[src/rtl/ascii_msg_seq_if.sv]
// ascii_msg_seq_if: groups the host-loader and display-side signals of the
// character-message sequencer.
//   master : host/loader side (drives buffer writes and playback control,
//            observes the playback outputs)
//   slave  : the sequencer itself
// Signals:
//   wr_en/wr_addr/wr_data          buffer write port
//   len_m1/loop_mode/reverse       playback setup, sampled on start
//   start/stop/step_en             playback control
//   char_out/char_valid/pos        current character and its index
//   pos_onehot                     one-hot copy of pos while char_valid
//   busy/done                      running flag, end-of-pass pulse
interface ascii_msg_seq_if #(
  parameter int WIDTH = 7,
  parameter int DEPTH = 19,
  parameter int AW    = 5
);
  logic             wr_en;
  logic [AW-1:0]    wr_addr;
  logic [WIDTH-1:0] wr_data;
  logic [AW-1:0]    len_m1;
  logic             loop_mode;
  logic             reverse;
  logic             start;
  logic             stop;
  logic             step_en;
  logic [WIDTH-1:0] char_out;
  logic             char_valid;
  logic [AW-1:0]    pos;
  logic [DEPTH-1:0] pos_onehot;
  logic             busy;
  logic             done;

  modport master (
    output wr_en, wr_addr, wr_data, len_m1, loop_mode, reverse,
           start, stop, step_en,
    input  char_out, char_valid, pos, pos_onehot, busy, done
  );

  modport slave (
    input  wr_en, wr_addr, wr_data, len_m1, loop_mode, reverse,
           start, stop, step_en,
    output char_out, char_valid, pos, pos_onehot, busy, done
  );
endinterface

[src/rtl/ascii_msg_seq.sv]
// ascii_msg_seq: writable character buffer played out one entry per step
// strobe, one-shot or looping, forward or reverse.
// Ports:
//   CLK    clock, all state changes on posedge
//   RST_N  asynchronous active-low reset
//   bus    ascii_msg_seq_if.slave (write port, playback control, outputs)
// char_out is registered; pos_onehot and busy/char_valid are decoded from
// registered state.
module ascii_msg_seq #(
  parameter int WIDTH = 7,
  parameter int DEPTH = 19,
  parameter int AW    = 5
) (
  input  logic            CLK,
  input  logic            RST_N,
  ascii_msg_seq_if.slave  bus
);

  typedef enum logic {IDLE, RUN} state_t;

  localparam logic [AW-1:0] LAST_MAX  = AW'(DEPTH - 1);
  localparam logic [AW:0]   DEPTH_EXT = (AW + 1)'(DEPTH);

  state_t           state_q, state_d;
  logic [WIDTH-1:0] mem [DEPTH];
  logic [WIDTH-1:0] char_q, char_d;
  logic [AW-1:0]    pos_q, pos_d;
  logic [AW-1:0]    last_q, last_d;
  logic             loop_q, loop_d;
  logic             rev_q, rev_d;
  logic             done_q, done_d;
  logic             load;
  logic             at_end;
  logic             wr_ok;

  // Out-of-range write addresses are dropped rather than aliased.
  assign wr_ok  = bus.wr_en && ({1'b0, bus.wr_addr} < DEPTH_EXT);
  assign at_end = rev_q ? (pos_q == '0) : (pos_q == last_q);

  // NOTE: every variable gets a default before the case so no path leaves
  // it unassigned; a missing default here would infer a latch.
  always_comb begin
    state_d = state_q;
    pos_d   = pos_q;
    last_d  = last_q;
    loop_d  = loop_q;
    rev_d   = rev_q;
    done_d  = 1'b0;
    load    = 1'b0;
    case (state_q)
      IDLE: begin
        if (bus.start && !bus.stop) begin
          state_d = RUN;
          last_d  = (bus.len_m1 > LAST_MAX) ? LAST_MAX : bus.len_m1;
          loop_d  = bus.loop_mode;
          rev_d   = bus.reverse;
          pos_d   = bus.reverse ? last_d : '0;
          load    = 1'b1;
        end
      end
      RUN: begin
        if (bus.stop) begin
          state_d = IDLE;
        end else if (bus.step_en) begin
          if (at_end) begin
            done_d = 1'b1;
            if (loop_q) begin
              pos_d = rev_q ? last_q : '0;
              load  = 1'b1;
            end else begin
              state_d = IDLE;
            end
          end else begin
            pos_d = rev_q ? (pos_q - AW'(1)) : (pos_q + AW'(1));
            load  = 1'b1;
          end
        end
      end
      default: state_d = IDLE;
    endcase

    // A write landing on the entry being loaded this edge is forwarded so
    // char_out never shows the stale value.
    char_d = char_q;
    if (load) begin
      char_d = (wr_ok && (bus.wr_addr == pos_d)) ? bus.wr_data : mem[pos_d];
    end
  end

  // NOTE: sequential state uses non-blocking assignments so every register
  // samples the pre-edge values regardless of statement order.
  always_ff @(posedge CLK or negedge RST_N) begin
    if (!RST_N) begin
      state_q <= IDLE;
      char_q  <= '0;
      pos_q   <= '0;
      last_q  <= '0;
      loop_q  <= 1'b0;
      rev_q   <= 1'b0;
      done_q  <= 1'b0;
    end else begin
      state_q <= state_d;
      char_q  <= char_d;
      pos_q   <= pos_d;
      last_q  <= last_d;
      loop_q  <= loop_d;
      rev_q   <= rev_d;
      done_q  <= done_d;
    end
  end

  // NOTE: the buffer is reset because a fresh run after reset must read
  // zeros; this forces flops instead of a RAM macro, acceptable at this size.
  always_ff @(posedge CLK or negedge RST_N) begin
    if (!RST_N) begin
      for (int i = 0; i < DEPTH; i++) mem[i] <= '0;
    end else if (wr_ok) begin
      mem[bus.wr_addr] <= bus.wr_data;
    end
  end

  assign bus.char_out   = char_q;
  assign bus.pos        = pos_q;
  assign bus.busy       = (state_q == RUN);
  assign bus.char_valid = (state_q == RUN);
  assign bus.done       = done_q;
  assign bus.pos_onehot = (state_q == RUN) ? (DEPTH'(1) << pos_q) : '0;

endmodule

[src/flat_wrapper.sv]
// flat-port wrapper written by rule: the top's interface ports become plain ports
module ascii_msg_seq_flat 
#(
  parameter int WIDTH = 7,
  parameter int DEPTH = 19,
  parameter int AW    = 5
)
  (CLK, RST_N, bus_wr_en, bus_wr_addr, bus_wr_data, bus_len_m1, bus_loop_mode, bus_reverse, bus_start, bus_stop, bus_step_en, bus_char_out, bus_char_valid, bus_pos, bus_pos_onehot, bus_busy, bus_done);
  ascii_msg_seq_if #(.WIDTH(WIDTH), .DEPTH(DEPTH), .AW(AW)) bus_i ();
  input  logic CLK;
  input  logic RST_N;
  input wire logic [$bits(bus_i.wr_en)-1:0] bus_wr_en;
  input wire logic [$bits(bus_i.wr_addr)-1:0] bus_wr_addr;
  input wire logic [$bits(bus_i.wr_data)-1:0] bus_wr_data;
  input wire logic [$bits(bus_i.len_m1)-1:0] bus_len_m1;
  input wire logic [$bits(bus_i.loop_mode)-1:0] bus_loop_mode;
  input wire logic [$bits(bus_i.reverse)-1:0] bus_reverse;
  input wire logic [$bits(bus_i.start)-1:0] bus_start;
  input wire logic [$bits(bus_i.stop)-1:0] bus_stop;
  input wire logic [$bits(bus_i.step_en)-1:0] bus_step_en;
  output wire logic [$bits(bus_i.char_out)-1:0] bus_char_out;
  output wire logic [$bits(bus_i.char_valid)-1:0] bus_char_valid;
  output wire logic [$bits(bus_i.pos)-1:0] bus_pos;
  output wire logic [$bits(bus_i.pos_onehot)-1:0] bus_pos_onehot;
  output wire logic [$bits(bus_i.busy)-1:0] bus_busy;
  output wire logic [$bits(bus_i.done)-1:0] bus_done;
  assign bus_i.wr_en = bus_wr_en;
  assign bus_i.wr_addr = bus_wr_addr;
  assign bus_i.wr_data = bus_wr_data;
  assign bus_i.len_m1 = bus_len_m1;
  assign bus_i.loop_mode = bus_loop_mode;
  assign bus_i.reverse = bus_reverse;
  assign bus_i.start = bus_start;
  assign bus_i.stop = bus_stop;
  assign bus_i.step_en = bus_step_en;
  assign bus_char_out = bus_i.char_out;
  assign bus_char_valid = bus_i.char_valid;
  assign bus_pos = bus_i.pos;
  assign bus_pos_onehot = bus_i.pos_onehot;
  assign bus_busy = bus_i.busy;
  assign bus_done = bus_i.done;
  ascii_msg_seq #(.WIDTH(WIDTH), .DEPTH(DEPTH), .AW(AW)) u_core (.CLK(CLK), .RST_N(RST_N), .bus(bus_i));
endmodule
[config.mk]
export PLATFORM = ihp-sg13g2
export DESIGN_NAME = ascii_msg_seq_flat
export DESIGN_NICKNAME = d
export VERILOG_FILES = /design/src/rtl/ascii_msg_seq_if.sv /design/src/rtl/ascii_msg_seq.sv /design/src/flat_wrapper.sv
export SDC_FILE = /design/constraint.sdc
export NUM_CORES = 1
export LEC_CHECK = 0
export BUFFER_PORTS_ARGS = -buffer_cell sg13g2_buf_2
export CELL_PAD_IN_SITES_DETAIL_PLACEMENT = 1
export CELL_PAD_IN_SITES_GLOBAL_PLACEMENT = 1
export CORE_MARGIN = 30
export CORE_UTILIZATION = 40
export DETAILED_ROUTE_END_ITERATION = 10
export PLACE_DENSITY_LB_ADDON = 0.1
export RECOVER_POWER = 100
export SETUP_SLACK_MARGIN = 0.4
export SKIP_CTS_REPAIR_TIMING = 1
export SYNTH_ARGS = -nofsm -noshare
export SYNTH_HDL_FRONTEND = slang
export SYNTH_SLANG_ARGS = --single-unit
[constraint.sdc]
create_clock -name CLK -period 3.1 [get_ports CLK]
set_clock_uncertainty 0.2 [all_clocks]
set_input_delay 0.31 -clock CLK [delete_from_list [all_inputs] [get_ports CLK]]
set_output_delay 0.31 -clock CLK [all_outputs]
set_load 0.02 [all_outputs]
# Yosys cells after proc, flatten, opt, wreduce, memory -nomap -nowiden

Index checks and enable logic that the tools add are counted.

Bits in registers: 154

$add $sub $neg: 2
$lt $le $gt $ge: 5
Equal/unequal tests: 2
Shift operators: 1
Mux-type cells: 32
Bitwise logic cells: 3
Reductions and logical operators: 7

Operator list:

| kind                                                        | count |
|---|---|
| bitwise mux 133 bit                                         | 1 |
| 2-to-1 mux 5 bit                                            | 9 |
| binary-select mux 7 bit (select 5 bit)                      | 1 |
| demux 7 bit (select 5 bit)                                  | 1 |
| 2-to-1 mux 7 bit                                            | 4 |
| 2-to-1 mux 19 bit                                           | 1 |
| << shifter 1 x 5 -> 19 bit (first input constant)           | 1 |
| greater-or-equal comparator 6 bit (second input constant)   | 2 |
| 2-to-1 mux 1 bit                                            | 12 |
| NOT 5 -> 6 bit                                              | 2 |
| equality test 5 bit                                         | 2 |
| one-hot mux 5 bit (2 select lines)                          | 1 |
| less-than comparator 6 x 1 -> 1 bit (second input constant) | 1 |
| adder 5 x 1 -> 5 bit (second input constant)                | 1 |
| > comparator 5 bit (second input constant)                  | 1 |
| zero test 5 bit                                             | 1 |
| less-than comparator 5 bit (second input constant)          | 1 |
| subtractor 5 x 1 -> 5 bit (second input constant)           | 1 |
| logical AND 1 bit                                           | 4 |
| one-hot mux 1 bit (2 select lines)                          | 2 |
| AND reduction 2 bit                                         | 1 |
| zero test 1 bit                                             | 1 |
| NOT 1 bit                                                   | 1 |

# Logic depth before layout (Yosys ltp)

Gate-level depths: netlist of the first run.

Word-level depth: 11
Gate-level depth with buffers: 15
Depth with buffers taken out: 10

# Least setup slack after synthesis of the first run

OpenSTA, ideal clock, no wires.

Path type: register to register
From: register u_core.pos_q[4], in the netlist u_core.bus.pos[4]
To: register u_core.char_q[0], in the netlist u_core.bus.char_out[0]
Setup time: 135 ps
Arrival time: 1,857 ps
Data required time: 2,765 ps
Path slack: 907 ps
Cell stages (with the launch flop): 14
Buffers on the path: 4
Clock period less this slack: 2,193 ps
Cells stage by stage: dfrbpq_1 buf_2 inv_1 a221oi_1 buf_2 nand4_1 a221oi_1 buf_1 nor2_2 inv_1 buf_1 mux4_1 a221oi_1 a221oi_1

Longest elaborated chain between the ends: 11

RTL lines:

| item                                                        | line                                     | text |
|---|---|---|
| from (decl)                                                 | ascii_msg_seq.sv:27                      | `logic [AW-1:0] pos_q, pos_d;` |
| from (signal assigned)                                      | ascii_msg_seq.sv:104                     | `pos_q <= pos_d;` |
| adder 5 x 1 -> 5 bit, or another cell as far along          | ascii_msg_seq.sv:74                      | `pos_d = rev_q ? (pos_q - AW'(1)) : (pos_q + AW'(1));` |
| 2-to-1 mux 5 bit / 2-to-1 mux 1 bit (equally long branches) | ascii_msg_seq.sv:74, ascii_msg_seq.sv:38 |  |
| 2-to-1 mux 5 bit                                            | ascii_msg_seq.sv:65                      | `if (at_end) begin` |
| 2-to-1 mux 5 bit                                            | ascii_msg_seq.sv:64                      | `end else if (bus.step_en) begin` |
| 2-to-1 mux 5 bit                                            | ascii_msg_seq.sv:62                      | `if (bus.stop) begin` |
| one-hot mux 5 bit (2 select lines)                          | ascii_msg_seq.sv:50                      | `case (state_q)` |
| NOT 5 -> 6 bit (not written as such)                        | ascii_msg_seq.sv:86                      | `char_d = (wr_ok && (bus.wr_addr == pos_d)) ? bus.wr_data : mem[pos_d];` |
| binary-select mux 7 bit (select 5 bit)                      | ascii_msg_seq.sv:86                      |  |
| 2-to-1 mux 7 bit (not written as such) (2 in a row)         | ascii_msg_seq.sv:86                      |  |
| 2-to-1 mux 7 bit                                            | ascii_msg_seq.sv:86                      |  |
| to (signal assigned)                                        | ascii_msg_seq.sv:103                     | `char_q <= char_d;` |
| to (decl)                                                   | ascii_msg_seq.sv:26                      | `logic [WIDTH-1:0] char_q, char_d;` |

Several ways; a longest one is shown, not always the timed one. The select of a mux whose other input is x is not followed.
A chain may end at the register's enable or synchronous reset.

# Worst setup path in the final report of the first run

From: register u_core.pos_q[2], in the netlist u_core.bus.pos[2]
To: register u_core.char_q[3], in the netlist u_core.bus.char_out[3]

Same word-level chain as after synthesis.

==> reports/qor.yml, run 1 <==
drt-pass1-iter-count: 5
num_rows: 52
tightestPinTransition_ns: 0.811
first_global_vias: 7774
hold_class: "in -> reg"
worst-path-buf-inv: 5
nets: 1071
wl_metal2_um: 20900
layout_common_cells: "157 x buf_1, 151 x dfrbpq_1, 121 x mux2_1"
ys_types: 33
cp.depth: 14
peakVddDrop_v: 0.00451
io_pins: 59
hpwl_um: 31300
n_tap_cell: 0
crit_start: "u_core.bus.pos[2]$_DFF_PN0_"
clkLatencyLatePin_ns: 0.37
crit_type: "reg -> reg"
slew_headroom: 0.677
syn-num-nets: 917
maxCapViolCount: 0
numCtsBuffers: 49
crit_fanout: 8
grt_pass1_wl_um: 59600
reg2reg_depth: 14
max_stage_delay_ns: 0.30
synthCells: 892
die_w_um: 259
diodes: 0
min-delay-start: "bus_len_m1[1]"
clkSinkCount: 154
worstHoldPathCells: 4
clkSlewWorstSetupHoldPaths_ns: 0.03
syn2layout_area_growth_pct: 15.4
core-area_mm2: 0.0390
root_buffer: "buf_8"
min_period_over_period: 0.874
initial_utilization: 0.405
cp_cell_sequence: "buf_1, nand2b_1, nor3_1, a21o_1, a221oi_1, buf_2, nor2_2, inv_4, buf_1, buf_1, a221oi_1, nor3_1, nor4_1, a221oi_1"
cts_tree: "built"
netlist_area_mm2: 0.0158
fin_setup_tns_ns: 0
avgSynthCellArea_um2: 17.7
grt_max_degree: 17
setup_viol: 0
worstPathRequired_ns: 3.14
ff2ff_setup_slack_ns: 0.39
cp-end-kind: "flip-flop"
yosys_register_bits: 154
routed-wl-metal3_um: 18400
layout_setup_ws_ns: 0.391
status: "finished with violations"
drc: 0
drv_slew: 0
yosysSeqAreaShare: 0.478
hold-worst-slack_ns: 0.0112
mostFrequentLayoutCell: "buf_1"
fmax_mhz: 369
routabilityCongestion: 0.565
vias: 7610
crit_family: "simple AND/OR/NAND/NOR gates"
critPathArrivalTime_ns: 2.75
cts_max_level: 5
yosysWarnings: 1
antenna_left: 0
drive_gt1_frac: 0.0990
start_kind: "flip-flop"
grt_overflow_total: 0
period_needed_ns: 2.71
cp_slowest_cell: "nor3_1"
violations: "max-fanout violations"
die_area_mm2: 0.0669
port-buffer-count: 58
track_usage: 0.0791
leakage_nw: 1320
drv_fanout: 1
avgRoutedWirePerCell_um: 38.6
worstReg2RegStart: "u_core.bus.pos[2]$_DFF_PN0_"
rsz0062_at_grt: "false"
wirelength_um: 40500
place_ws_ns: 0.0879
antenna_found_initial: 0
first_iter_violations: 402
viasPerCell: 7.25
die_y_um: 259
hold_violations: 0
p_per_area_mw_per_mm2: 424
cts_buffer_depth: 3
wl_metal4_um: 1280
[where the power goes]
group | switching (mW) | total [mW] | internal (mW)
logic | 1.17 | 2.02 | 0.846
clock network | 0.699 | 2.23 | 1.53
registers | 0.202 | 3.46 | 3.26
total | 2.07 | 7.71 | 5.64
[Yosys cell counts]
master    number  share of area
a21o_1         8         0.0064
a21oi_1       26          0.015
a221oi_1      49          0.045
a22oi_1        4         0.0028
and2_1         9         0.0052
and3_1         2         0.0016
and4_1        19          0.017
buf_1         81          0.037
buf_2         15         0.0086
buf_8          2         0.0030
dfrbpq_1     154           0.48
inv_1         51          0.018
inv_2          2        0.00092
mux2_1       121           0.14
mux4_1         5          0.012
nand2_1       51          0.023
nand2b_1      10         0.0058
nand3_1       17         0.0098
nand3b_1      45          0.036
nand4_1       19          0.013
nor2_1        41          0.019
nor2_2         1        0.00069
nor2b_1        9         0.0052
nor3_1        54          0.031
nor3_2         4         0.0041
nor4_1         6         0.0041
nor4_2         3         0.0041
o21ai_1       66          0.038
or2_1          2         0.0012
or3_1          6         0.0048
or4_1          2         0.0018
xnor2_1        4         0.0037
xor2_1         4         0.0037
[final cells by class]
cell class,instances,area (µm²)
clock inverters,6,32.7
multi-input cells,587,7190
repair buffers,201,1630
flip-flops and latches,154,7550
fillers,2556,20800
clock buffers,49,1500
inverters,53,298
[worst reg2reg max path: cells and delay by family, from the launching register on]
kind / cells / stage delay, ns
buffers and inverters: 5 / 0.75
AOI/OAI and AO/OA: 4 / 0.50
DFF: 1 / 0.20
and+or+nand+nor: 5 / 0.93
[flip-flops by register name (all words and copies together), names as in the netlist]
name                 cells
u_core.mem             133
u_core.bus.char_out      7
u_core.bus.pos           5
u_core.last_q            5
u_core.bus.busy          1
u_core.bus.done          1
u_core.loop_q            1
u_core.rev_q             1
[routing by layer]
| metal | global-route usage | share of wire | vias to the layer above |
|---|---|---|---|
| Metal5 | 0 | 0 | - |
| Metal4 | 0.000653 | 0.031 | 0 |
| Metal3 | 0.129 | 0.45 | 223 |
| Metal2 | 0.193 | 0.52 | 3731 |
| Metal1 | - | - | 3656 |
[stage by stage]
step,util,power (mW),instance area (µm²),std cells
3_3_place_gp,0.420,5.35,16400,964
5_1_grt,0.467,8.02,18200,1050
2_1_floorplan,-,4.75,15800,892
6_report,0.467,7.71,18200,1050
4_1_cts,0.459,7.64,17900,1019
3_5_place_dp,0.420,5.40,16400,964
[kinds of logic after synthesis]
logic type	Yosys count	share of synthesized area
compound gates	153	0.107
xor+xnor	8	0.00736
buf+inv	151	0.0674
flops	154	0.478
mux	126	0.151
simple gates	300	0.189
[final timing paths]
path                                                 endpoint
max                        u_core.bus.char_out[3]$_DFFE_PN0P_
min                              u_core.last_q[1]$_DFFE_PN0P_
max reg2reg                u_core.bus.char_out[3]$_DFFE_PN0P_
min reg2reg                        u_core.mem[56]$_DFFE_PN0P_
max in group asynchronous          u_core.mem[95]$_DFFE_PN0P_
min in group asynchronous          u_core.mem[68]$_DFFE_PN0P_
(Power assumes the default switching activity.)
==> inputs of run 2 (changes only) <==
Settings changed: CAP_MARGIN set to 20, CORE_UTILIZATION 40 to 45.
==> reports/qor.yml, run 2 (same netlist as run 1, synthesis figures left out) <==
status: "finished with violations"
violations: "max-fanout violations"
mostFrequentLayoutCell: "buf_1"
largest_register_ff_count: 133  # unchanged
avgRoutedWirePerCell_um: 38.4  # -0.51%
finalPower_mw: 7.71  # about the same
grt_max_degree: 17  # unchanged
setup_viol: 0  # unchanged
io_pins: 59  # unchanged
crit_start: "u_core.bus.pos[4]$_DFF_PN0_"
layout_common_cells: "169 x buf_1, 152 x dfrbpq_1, 121 x mux2_1"
peakVddDrop_v: 0.00548  # +21%
track_usage: 0.0857  # +0.00660
maxCapViolCount: 0  # unchanged
layout_setup_ws_ns: 0.364  # -0.0265 ns
place_ws_ns: 0.257  # +0.170 ns
viasPerCell: 7.21  # -0.47%
clkLatencyLatePin_ns: 0.37  # about the same
cts_max_level: 5  # unchanged
min_period_over_period: 0.883  # +0.00854
root_buffer: "buf_8"
clkSlewWorstSetupHoldPaths_ns: 0.03  # about the same
utilization: 0.527  # +0.0595
routabilityCongestion: 0.540  # -4.3%
min-delay-start: "bus_len_m1[2]"
power_frac_comb: 0.264  # +0.002
cp_slowest_cell: "a221oi_1"
crit_fanout: 8  # unchanged
antenna_found_initial: 0  # unchanged
grt_pass1_wl_um: 60400  # +1.3%
cp_cell_sequence: "inv_1, a221oi_1, buf_1, a21o_1, a221oi_1, buf_1, nor2_2, inv_2, buf_1, buf_1, a221oi_1, nor3_1, nor4_2, a221oi_1"
cts_tree: "built"
wirelength_um: 40500  # about the same
diodes: 0  # unchanged
clkSinkCount: 154  # unchanged
drt-pass1-iter-count: 4  # -1
intPower_mw: 5.64  # about the same
slew_headroom: 0.664  # -0.0130
cts_buffer_depth: 3  # unchanged
power.share.sequential: 0.447  # about the same
n_tap_cell: 0  # unchanged
worstReg2RegStart: "u_core.bus.pos[4]$_DFF_PN0_"
drv_slew: 0  # unchanged
antenna_left: 0  # unchanged
vias: 7610  # unchanged
first_iter_violations: 493  # +23%
grt_overflow_total: 0  # unchanged
hpwl_um: 31400  # about the same
initial_utilization: 0.456  # +0.0513
nets: 1076  # +0.47%
syn2layout_area_growth_pct: 15.5  # about the same
drive_gt1_frac: 0.0919  # -0.00710
die_area_mm2: 0.0611  # -8.6%
critPathArrivalTime_ns: 2.77  # +0.02 ns
tightestPinTransition_ns: 0.843  # +0.0327 ns
leakage_nw: 1040  # -21%
p_per_area_mw_per_mm2: 423  # about the same
hold_class: "in -> reg"
fmax_mhz: 366  # -0.97%
p_sw_mw: 2.07  # -0.14%
rsz0062_at_grt: "false"
drv_fanout: 1  # unchanged
period_needed_ns: 2.74  # +0.0265 ns
max_stage_delay_ns: 0.28  # -0.02 ns
drc: 0  # unchanged
nFillCells: 2220  # -13%
fin_setup_tns_ns: 0  # unchanged
core-area_mm2: 0.0346  # -11%
cp-end-kind: "flip-flop"
first_global_vias: 7895  # +1.6%
top_register: "u_core.mem"
worstPathRequired_ns: 3.13  # about the same
numCtsBuffers: 49  # unchanged
power.share.clock: 0.289  # about the same
port-buffer-count: 58  # unchanged
swShare: 0.269  # -0.000337
die_y_um: 247  # -4.4%
start_kind: "flip-flop"
crit_type: "reg -> reg"
hold_violations: 0  # unchanged
die_w_um: 247  # -4.4%
num_rows: 49  # -5.8%
run 2: cell count changes in the layout (fill, tap and decap cells not counted), sizes merged:
cell / delta
buf: +6
dlygate4sd3: -1
run 2: path summary, 6_finish.rpt:
path / cells after the start / end / slack (ns)
setup / recovery: 14 / u_core.bus.char_out[5]$_DFFE_PN0P_ / 0.36
hold / removal: 4 / u_core.last_q[2]$_DFFE_PN0P_ / 0.01
setup reg to reg: 14 / u_core.bus.char_out[5]$_DFFE_PN0P_ / 0.36
hold reg to reg: 2 / u_core.mem[62]$_DFFE_PN0P_ / 0.11
max in group asynchronous: 5 / u_core.mem[55]$_DFFE_PN0P_ / 1.57
min in group asynchronous: 1 / u_core.mem[111]$_DFFE_PN0P_ / 0.16
run 2: critical path, delay by kind of cell (launching register included):
family / cells / cell delay, ns
buffers and inverters: 6 / 0.93
AOI/OAI and AO/OA: 5 / 0.82
and+or+nand+nor: 3 / 0.43
DFF: 1 / 0.23
run 2: power groups by stage:
| stage | clock network, mW | logic (mW) | registers (mW) |
|---|---|---|---|
| 4_1_cts | 2.24 | 1.94 | 3.45 |
| 3_5_place_dp | 0 | 1.92 | 3.47 |
| 2_1_floorplan | 0 | 1.34 | 3.41 |
| 6_report | 2.23 | 2.04 | 3.44 |
| 5_1_grt | 2.34 | 2.21 | 3.48 |
| 3_3_place_gp | 0 | 1.88 | 3.46 |
run 2: layer usage:
layer,global-route usage,vias to the layer above,wire [µm]
Metal1,-,3654,-
Metal2,0.209,3753,21100
Metal3,0.138,200,18100
Metal4,0.00331,3,1350
Metal5,0,-,21
run 2: layout make-up:
type	count	area, µm²	share of cell area
clock buffers	49	1500	0.0826
clock inverters	6	32.7	0.00179
inverters	53	294	0.0161
multi-input cells	587	7200	0.395
flip-flops and latches	154	7550	0.414
repair buffers	206	1640	0.0899
run 2: per-stage QoR:
| stage | cells | hold WS [ns] | area [µm²] |
|---|---|---|---|
| final | 1055 | 0.0116 | 18200 |
| after global routing | 1055 | 0.00178 | 18200 |
| after CTS | 1022 | -0.0884 | 17900 |
| after detailed placement | 967 | 0.102 | 16400 |
| after global placement | 967 | 0.0999 | 16400 |
| after floorplan | 892 | 0.0799 | 15800 |
==> inputs of run 3 (changes only) <==
Settings changed: BUFFER_PORTS_ARGS -buffer_cell sg13g2_buf_2 to unset, DONT_BUFFER_PORTS set to 1.
==> reports/qor.yml, run 3 (same netlist as run 1, synthesis figures left out) <==
tightestPinTransition_ns: 1.77  # +0.923 ns
max_stage_delay_ns: 0.41  # +0.13 ns
top_register: "u_core.mem"
routed-wl-metal3_um: 18000  # -0.43%
hpwl_um: 28300  # -9.8%
first_global_vias: 7461  # -5.5%
layout_common_cells: "152 x dfrbpq_1, 121 x mux2_1, 80 x buf_1"
p_per_area_mw_per_mm2: 433  # +2.3%
drv_slew: 0  # unchanged
fmax_mhz: 365  # -0.14%
placed_cells: 869  # -10%
wl_metal4_um: 1550  # +15%
mostFrequentLayoutCell: "dfrbpq_1"
ff2ff_setup_slack_ns: 0.36  # about the same
power_frac_comb: 0.255  # -0.009
grt_pass1_wl_um: 58500  # -3.1%
start_kind: "flip-flop"
port-buffer-count: 0  # -100%
root_buffer: "buf_8"
drv_fanout: 9  # +8
die_w_um: 247  # unchanged
wl_metal2_um: 20900  # -0.96%
nets: 995  # -7.5%
largest_register_ff_count: 133  # unchanged
critPathArrivalTime_ns: 2.76  # about the same
drive_gt1_frac: 0.0955  # +0.00354
fin_setup_tns_ns: 0  # unchanged
drt-pass1-iter-count: 4  # unchanged
worstPathRequired_ns: 3.12  # about the same
syn2layout_area_growth_pct: 12.9
min_period_over_period: 0.884  # +0.00125
power.share.sequential: 0.453  # +0.006
power.share.clock: 0.292  # +0.003
n_tap_cell: 0  # unchanged
diodes: 0  # unchanged
crit_fanout: 7  # -1
cp-end-kind: "flip-flop"
num_rows: 49  # unchanged
slew_headroom: 0.296  # -0.368
clkSinkCount: 154  # unchanged
die_area_mm2: 0.0611  # unchanged
violations: "negative hold slack, max-capacitance violations, max-fanout violations"
leakage_nw: 1080  # +3.5%
crit_family: "simple AND/OR/NAND/NOR gates"
first_iter_violations: 479  # -2.8%
cts_buffer_depth: 3  # unchanged
core-area_mm2: 0.0346  # unchanged
maxCapViolCount: 1  # +1
cts_max_level: 5  # unchanged
status: "finished with violations"
numCtsBuffers: 49  # unchanged
cp_slowest_cell: "nor3_1"
hold_class: "in -> async"
period_needed_ns: 2.74  # +0.00387 ns
top_layer_used: "Metal4"
cts_tree: "built"
hold_violations: 90  # +90
intPower_mw: 5.65  # +0.11%
crit_start: "u_core.bus.pos[0]$_DFF_PN0_"
wirelength_um: 40400  # -0.23%
vias: 7418  # -2.5%
clkLatencyLatePin_ns: 0.38  # about the same
antenna_found_initial: 0  # unchanged
grt_overflow_total: 0  # unchanged
worstReg2RegStart: "u_core.bus.pos[0]$_DFF_PN0_"
track_usage: 0.0837  # -0.00196
grt_max_degree: 155  # +138
routabilityCongestion: 0.525  # -2.8%
clkSlewWorstSetupHoldPaths_ns: 0.03  # about the same
crit_type: "reg -> reg"
drc: 0  # unchanged
p_sw_mw: 2.07  # -0.22%
path_common_cell: "a221oi_1"
avgRoutedWirePerCell_um: 41.5  # +8.1%
instances_no_fill: 974  # -7.7%
rsz0062_at_grt: "false"
setup_viol: 0  # unchanged
swShare: 0.268  # -0.000653
worst-path-buf-inv: 2  # -4
antenna_left: 0  # unchanged
cp_cell_sequence: "xor2_1, nor4_2, a21o_1, a221oi_1, nor3_1, inv_2, mux2_1, nor3_2, buf_8, a221oi_1, a221oi_1"
die_y_um: 247  # unchanged
nFillCells: 2187  # -1.5%
io_pins: 59  # unchanged
initial_utilization: 0.456  # unchanged
viasPerCell: 7.62  # +5.6%
hold-worst-slack_ns: -0.125  # -0.137 ns
peakVddDrop_v: 0.0104  # +90%
[run 3: cell types whose count changed in the layout (fill, tap and decap cells not counted), moves of 5 or more]
cell           before  now
buf_1             169   80
buf_2              27   17
buf_8              34   39
dlygate4sd3_1       7   20
[run 3: routing by layer]
metal / vias up / GRT usage
Metal5: - / 0
Metal3: 230 / 0.135
Metal1: 3494 / -
Metal2: 3694 / 0.205
Metal4: 0 / 0.00218
[run 3: stage by stage]
stage	utilization	worst slack, ns	cell area (µm²)	power, mW
after global routing	0.515	0.200	17800	8.03
after global placement	0.451	0.323	15600	5.24
after detailed placement	0.451	0.247	15600	5.29
after floorplan	-	0.907	15800	4.75
final	0.515	0.360	17800	7.71
after CTS	0.495	0.229	17100	7.55
[run 3: worst register-to-register path: cells and delay by family, from the launching register on]
family,cells,stage delay (ns)
AND/OR/NAND/NOR,3,0.81
AO/OA/AOI/OAI,4,0.62
flip-flops,1,0.34
buffers and inverters,2,0.28
multiplexers,1,0.18
XOR/XNOR,1,0.16
[run 3: worst paths after layout]
path / to / cells past startpoint
setup / recovery: u_core.bus.char_out[2]$_DFFE_PN0P_ / 11
hold / removal: u_core.mem[79]$_DFFE_PN0P_ / 0
setup reg to reg: u_core.bus.char_out[2]$_DFFE_PN0P_ / 11
hold reg to reg: u_core.mem[84]$_DFFE_PN0P_ / 2
max in group asynchronous: u_core.mem[119]$_DFFE_PN0P_ / 1
min in group CLK: u_core.mem[31]$_DFFE_PN0P_ / 4
[run 3: area by class of cell]
class	count	area, µm²	share of cell area
inverters	53	294	0.0165
clock inverters	6	32.7	0.00183
repair buffers	125	1230	0.0692
clock buffers	49	1500	0.0845
flip-flops and latches	154	7550	0.424
multi-input cells	587	7190	0.404
[run 3: power groups by stage]
stage	clock network [mW]	logic (mW)	registers [mW]
2_1_floorplan	0	1.34	3.41
3_3_place_gp	0	1.75	3.50
3_5_place_dp	0	1.79	3.51
4_1_cts	2.27	1.80	3.49
5_1_grt	2.36	2.14	3.53
6_report	2.26	1.97	3.49
